$ cat src/rtl/rf_wb_arbiter.sv
// Write-back arbiter for the shared register-file write port, with a
// pending-write scoreboard that stalls decode on RAW/WAW hazards.
module rf_wb_arbiter #(
    parameter int DATA_W   = 32,
    parameter int ADDR_W   = 5,
    parameter int NUM_REGS = 32
) (
    input  logic                clk,
    input  logic                reset,
    input  logic                issue_valid,
    input  logic [ADDR_W-1:0]   issue_rd,
    input  logic [ADDR_W-1:0]   issue_rs1,
    input  logic [ADDR_W-1:0]   issue_rs2,
    output logic                stall,
    input  logic                req0_valid,
    input  logic [ADDR_W-1:0]   req0_addr,
    input  logic [DATA_W-1:0]   req0_data,
    output logic                req0_ready,
    input  logic                req1_valid,
    input  logic [ADDR_W-1:0]   req1_addr,
    input  logic [DATA_W-1:0]   req1_data,
    output logic                req1_ready,
    output logic                wb_en,
    output logic [ADDR_W-1:0]   wb_addr,
    output logic [DATA_W-1:0]   wb_data,
    output logic [NUM_REGS-1:0] busy_mask
);

    if (NUM_REGS != (1 << ADDR_W)) begin : g_bad_num_regs
        $error("rf_wb_arbiter: NUM_REGS must equal 2**ADDR_W");
    end

    logic                last_grant;   // 1 = requester 1 won most recently
    logic                grant_any;
    logic [ADDR_W-1:0]   grant_addr;
    logic [DATA_W-1:0]   grant_data;
    logic                issue_accept;
    logic [NUM_REGS-1:0] busy_next;

    // Round-robin: on contention the requester that did not win last time goes.
    assign req0_ready = req0_valid & (~req1_valid | last_grant);
    assign req1_ready = req1_valid & (~req0_valid | ~last_grant);
    assign grant_any  = req0_ready | req1_ready;
    assign grant_addr = req1_ready ? req1_addr : req0_addr;
    assign grant_data = req1_ready ? req1_data : req0_data;

    // r0 never has a pending write, so it never causes a hazard.
    assign stall = issue_valid & ((busy_mask[issue_rs1] & (issue_rs1 != '0)) |
                                  (busy_mask[issue_rs2] & (issue_rs2 != '0)) |
                                  (busy_mask[issue_rd]  & (issue_rd  != '0)));
    assign issue_accept = issue_valid & ~stall;

    // NOTE: every signal assigned in always_comb gets a default first, so no path leaves it unassigned and no latch is inferred.
    always_comb begin
        busy_next = busy_mask;
        if (grant_any) begin
            busy_next[grant_addr] = 1'b0;
        end
        // Applied after the clear so a same-edge issue to the granted register stays pending.
        if (issue_accept) begin
            busy_next[issue_rd] = 1'b1;
        end
        busy_next[0] = 1'b0;
    end

    // NOTE: state registers use non-blocking assignments so every flop samples pre-edge values regardless of statement order.
    always_ff @(posedge clk or posedge reset) begin
        if (reset) begin
            last_grant <= 1'b1;
            wb_en      <= 1'b0;
            wb_addr    <= '0;
            wb_data    <= '0;
            busy_mask  <= '0;
        end else begin
            busy_mask <= busy_next;
            wb_en     <= grant_any & (grant_addr != '0);
            if (grant_any) begin
                last_grant <= req1_ready;
                wb_addr    <= grant_addr;
                wb_data    <= grant_data;
            end
        end
    end

endmodule

$ cat config.mk
export PLATFORM = ihp-sg13g2
export DESIGN_NAME = rf_wb_arbiter
export DESIGN_NICKNAME = d
export VERILOG_FILES = /design/src/rtl/rf_wb_arbiter.sv
export SDC_FILE = /design/constraint.sdc
export NUM_CORES = 1
export LEC_CHECK = 0
export ABC_CLOCK_PERIOD_IN_PS = 2200
export BUFFER_PORTS_ARGS = -buffer_cell sg13g2_buf_2
export CORE_MARGIN = 20
export CORE_UTILIZATION = 52
export CTS_CLUSTER_SIZE = 4
export DETAILED_ROUTE_END_ITERATION = 8
export PLACE_DENSITY_LB_ADDON = 0.15
export REMOVE_ABC_BUFFERS = 1
export SLEW_MARGIN = 20
export SYNTH_ARGS = -nofsm -noshare
export SYNTH_HDL_FRONTEND = slang
export SYNTH_SLANG_ARGS = --single-unit
$ cat constraint.sdc
create_clock -name clk -period 2.2 [get_ports clk]
set_input_delay 0.22 -clock clk [delete_from_list [all_inputs] [get_ports clk]]
set_output_delay 0.22 -clock clk [all_outputs]
set_load 0.05 [all_outputs]
# == Word level (Yosys, flattened, before mapping) ==
# Cells that the tools add are included.
# classes
bitwise_logic,20
order_cmp,6
muxes,14
n_reduce_logical,6
# op_table
cell,count
32-bit 2-to-1 mux,3
32-bit AND,1
32-bit inverter,1
32-bit bitwise OR,1
"5-bit by 6-bit < comparator with 1-bit output, second input constant",4
5-bit nonzero test,4
1-bit binary-select mux with 5-bit select,3
1-bit demux with 5-bit select,2
"5-bit by 1-bit >= comparator with 1-bit output, second input constant",2
1-bit AND,8
1-bit 2-to-1 mux,5
5-bit 2-to-1 mux,1
1-bit bitwise OR,5
1-bit inverter,4
1-bit logical AND,2
# word_totals
output_inout_bits,73
wordCells,51
register_bits,70

# == Longest topological paths before layout ==
# depth
ltp_word,13
depth_mapped,10
mapped_depth_nobuf,7

# == Worst setup path before layout ==
# Ideal clock, no wire load.
# synth_timing
kind,flip-flop to output port
start,register busy_mask[6]
end,output port stall
path_slack_ns,0.745
stages_incl_launch_ff,8
t_required_ns,1.980
arrival_time_ns,1.235
n_path_buf,1
path_cell_list,dfrbpq_1 > mux2_1 > a221oi_1 > nor3_1 > a221oi_1 > buf_4 > nand3_1 > and2_1
# synth_between
elab_chain_len,6
word_cells_on_any_way,12
# synth_lines
element,line,text
from (decl),26,output logic [NUM_REGS-1:0] busy_mask
from (signal assigned),75,busy_mask <= busy_next;
"1-bit binary-select mux with 5-bit select, on equally long branches","48, 49",
"1-bit 2-to-1 mux, on equally long branches","48, 49",
"1-bit AND, on equally long branches","48, 49",
1-bit bitwise OR,48,assign stall = issue_valid & ((busy_mask[issue_rs1] & (issue_rs1 != '0)) |
1-bit bitwise OR (*),49,(busy_mask[issue_rs2] & (issue_rs2 != '0)) |
1-bit AND (*),48,
to (decl),14,"output logic stall,"
# Mark *: on every way between the ends. The rest lies on a longest branch, timed or not. The select of a mux whose other input is x is not followed.

# == Worst setup path in the final report ==
# layout_timing
start,input port issue_rs2[0]
end,output port stall
# layout_between
elab_chain_len,6
word_cells_on_any_way,7
# layout_lines
element,line,text
from (decl),13,"input logic [ADDR_W-1:0] issue_rs2,"
1-bit binary-select mux with 5-bit select,49,
1-bit 2-to-1 mux (not written as such),49,
1-bit AND (*),49,
1-bit bitwise OR (*),48,
1-bit bitwise OR (*),49,
1-bit AND (*),48,
# Marked as above.

==> out/qor.csv <==
stage;metric;value;unit
final_layout;Final Instance Count excl. Fillers;721;
synthesis;largest area contributor in the netlist;dfrbpq_1;
critical_path;CP cell instances;buf_2 -> buf_1 -> mux2_1 -> o21ai_1 -> nor4_1 -> nor4_2 -> nand3_1 -> and2_1 -> buf_2;
cts;root buffer cell;buf_4;
critical_path;CP endpoint kind;output pin;
global_route;initial antenna violation count;0;
final_layout;NumNets Final;807;
synthesis;Synth top area share;0.398;
run;max-cap violations;0;
placement;I/O Buffers;165;
pwr;Pwr Total;4.49;mW
floorplanning;top-level I/O count;167;
critical_path;reg-to-reg setup timing slack;0.59;ns
global_route;grt total ovfl;0;
critical_path;critical path startpoint category;input port;
placement;DP Wirelength;17700;um
sta;slew margin rel.;0.895;
critical_path;kind of critical path;input port to output pin;
cts;# resized after CTS;0;
floorplanning;Taps Inserted;0;
final_layout;fin util;0.648;
global_route;vias in the first global route;4770;
final_layout;proportion of layout cells with a drive suffix above 1;0.275;
drt;routed vias/inst;6.44;
floorplanning;area of the die;28500;um^2
critical_path;Most common cell on crit path;buf_2;
final_layout;register area;3430;um^2
pwr;Leak;413;nW
synthesis;Distinct cells, synth;34;
drt;initial DRC count;290;
final_layout;Multi-input gate area;4570;um^2
global_route;global-route wire length before repair;33200;um
synthesis;syn avg cell area;16.3;um^2
synthesis;top_reg_cell synth;dfrbpq_1;
synthesis;most instantiated cells after synthesis;nor2_1 (108), dfrbpq_1 (70), mux2_1 (70);
outcome;failing checks;fanout limit;
pwr;worst vdd ir;0.00521;V
hold_path;hold crit path type;input port to flip-flop;
floorplanning;Die X;169;um
drt;via count;4645;
critical_path;Data arrival, critical path;1.55;ns
floorplanning;# rows;33;
cts;Clock Pin Slew Worst Setup and Hold Paths;0.03;ns
critical_path;Max Fanout on Critical Path;8;
drt;drt first pass iters;5;
sta;Tmin final;1.77;ns
drt;WL/cell;30.6;um
drt;final WL;22100;um
synthesis;synthesized netlist cell count;528;
sta;Min Hold Slack;0.0780;ns
synthesis;YS warnings;1;
final_layout;fillcell total;843;
cts;Setup Buffers After CTS;0;
final_layout;Area Growth Syn to Fin;20.2;%
critical_path;Slowest cell on crit path;buf_1;
drt;Final ANT Viol Nets;0;
floorplanning;core area;16000;um^2
sta;Final Max Tran Viols;0;
critical_path;Slowest Stage Delay on Critical Path;0.25;ns
sta;Finish-stage setup viols;0;
placement;Placed Instances;694;
sta;RSZ-0062 raised after global routing;no;
cts;Max clock buf depth;2;
synthesis;most common cell in the synthesized netlist;nor2_1;
placement;Placer Congestion;0.586;
pwr;power per standard cell area;433;nW/um^2
cts;TritonCTS clock tree;built;
global_route;largest net degree at the start of global routing;17;
sta;final hold vios;0;
synthesis;sequential share of the synthesized area;0.398;
synthesis;Synth area leaders;dfrbpq_1 (40%), mux2_1 (15%), nor2_1 (9.1%), o21ai_1 (7.0%), mux4_1 (5.7%);
sta;Tightest Pin Transition;0.264;ns
cts;Clk Latency, worst-skew pair;0.33;ns
final_layout;ant diodes;0;
synthesis;synthesized flop and latch total;70;
cts;# clock sinks;70;
sta;fmax;567;MHz
critical_path;CP required;1.98;ns
floorplanning;Die Y;169;um
synthesis;Cell Area, Synth;8620;um^2
global_route;All-Layer GR Usage;0.103;
cts;cts hold-fix bufs;0;
cts;H-tree levels;4;
sta;fin crit share;0.802;
drt;DRC Markers;0;
cts;clock buffer count from CTS;17;
outcome;status;finished with violations;
sta;max-fanout violation count;1;
floorplanning;Starting Density;0.539;
sta;Worst Skew;0.00578;ns
worst paths after layout:
path	from	depth (start not counted)	end
max reg2reg	busy_mask[6]	8	busy_mask[29]
max in group asynchronous	reset	5	busy_mask[5]
max	issue_rs2[0]	9	stall
min in group asynchronous	reset	2	wb_data[15]
min reg2reg	last_grant	2	last_grant
min	req1_data[29]	3	wb_data[29]
cell type report:
type	count	share of cell area
multi-input combinational	401	0.441
sequential	70	0.331
timing repair buffer	213	0.179
clock buffer	17	0.0378
clock inverter	10	0.00525
inverter	9	0.00525
tie	1	0.000701
power breakdown:
group	internal [mW]	switching [mW]	total, mW
combinational	0.485	0.850	1.33
sequential	2.03	0.197	2.23
clock	0.561	0.364	0.925
placed cells by master, fill, tap and decap left out, types with 6 or more instances in the layout:
cell	n
nor2b_1	13
dfrbpq_1	70
buf_2	169
buf_1	44
and2_1	8
inv_1	18
buf_8	16
nand2_2	6
mux4_1	13
nand2b_1	8
o21ai_1	67
nand3_1	34
mux2_1	70
nor2_1	108
nor3_1	39
kinds of logic (layout without fill, tap and decap cells):
kind of cell           count (synthesis)  count (layout)  synth area share
AND/OR/NAND/NOR                      239             239             0.238
multiplexers                          83              83             0.205
AO/OA/AOI/OAI                         79              79            0.0871
flip-flops                            70              70             0.398
buffers and inverters                 56             249            0.0713
other                                  1               1          0.000842
metal layers:
metal,up-vias,GRT usage,wire length [um],part of all wire
Metal1,2294,-,-,-
Metal2,2156,0.252,10800,0.49
Metal3,182,0.164,10100,0.46
Metal4,13,0.00867,1060,0.048
Metal5,-,0,54,0.0024
worst max-delay path, delay by kind of cell:
family,cells,cell delay (ns)
buf+inv,3,0.52
simple gates,4,0.49
mux,1,0.22
compound gates,1,0.10
per-stage QoR:
step	setup TNS [ns]	setup slack, ns	area [um^2]
after floorplan	-0.128	-0.128	8060
final	0	0.435	10400
after global placement	0	0.381	9910
after detailed placement	0	0.306	9910
after global routing	0	0.358	10400
after CTS	0	0.451	10400
state kept, by name, summed over array words and instances (netlist names):
signal / flops
wb_en: 1
busy_mask: 31
wb_addr: 5
last_grant: 1
wb_data: 32
No activity file was read; power rests on OpenSTA's default activity.
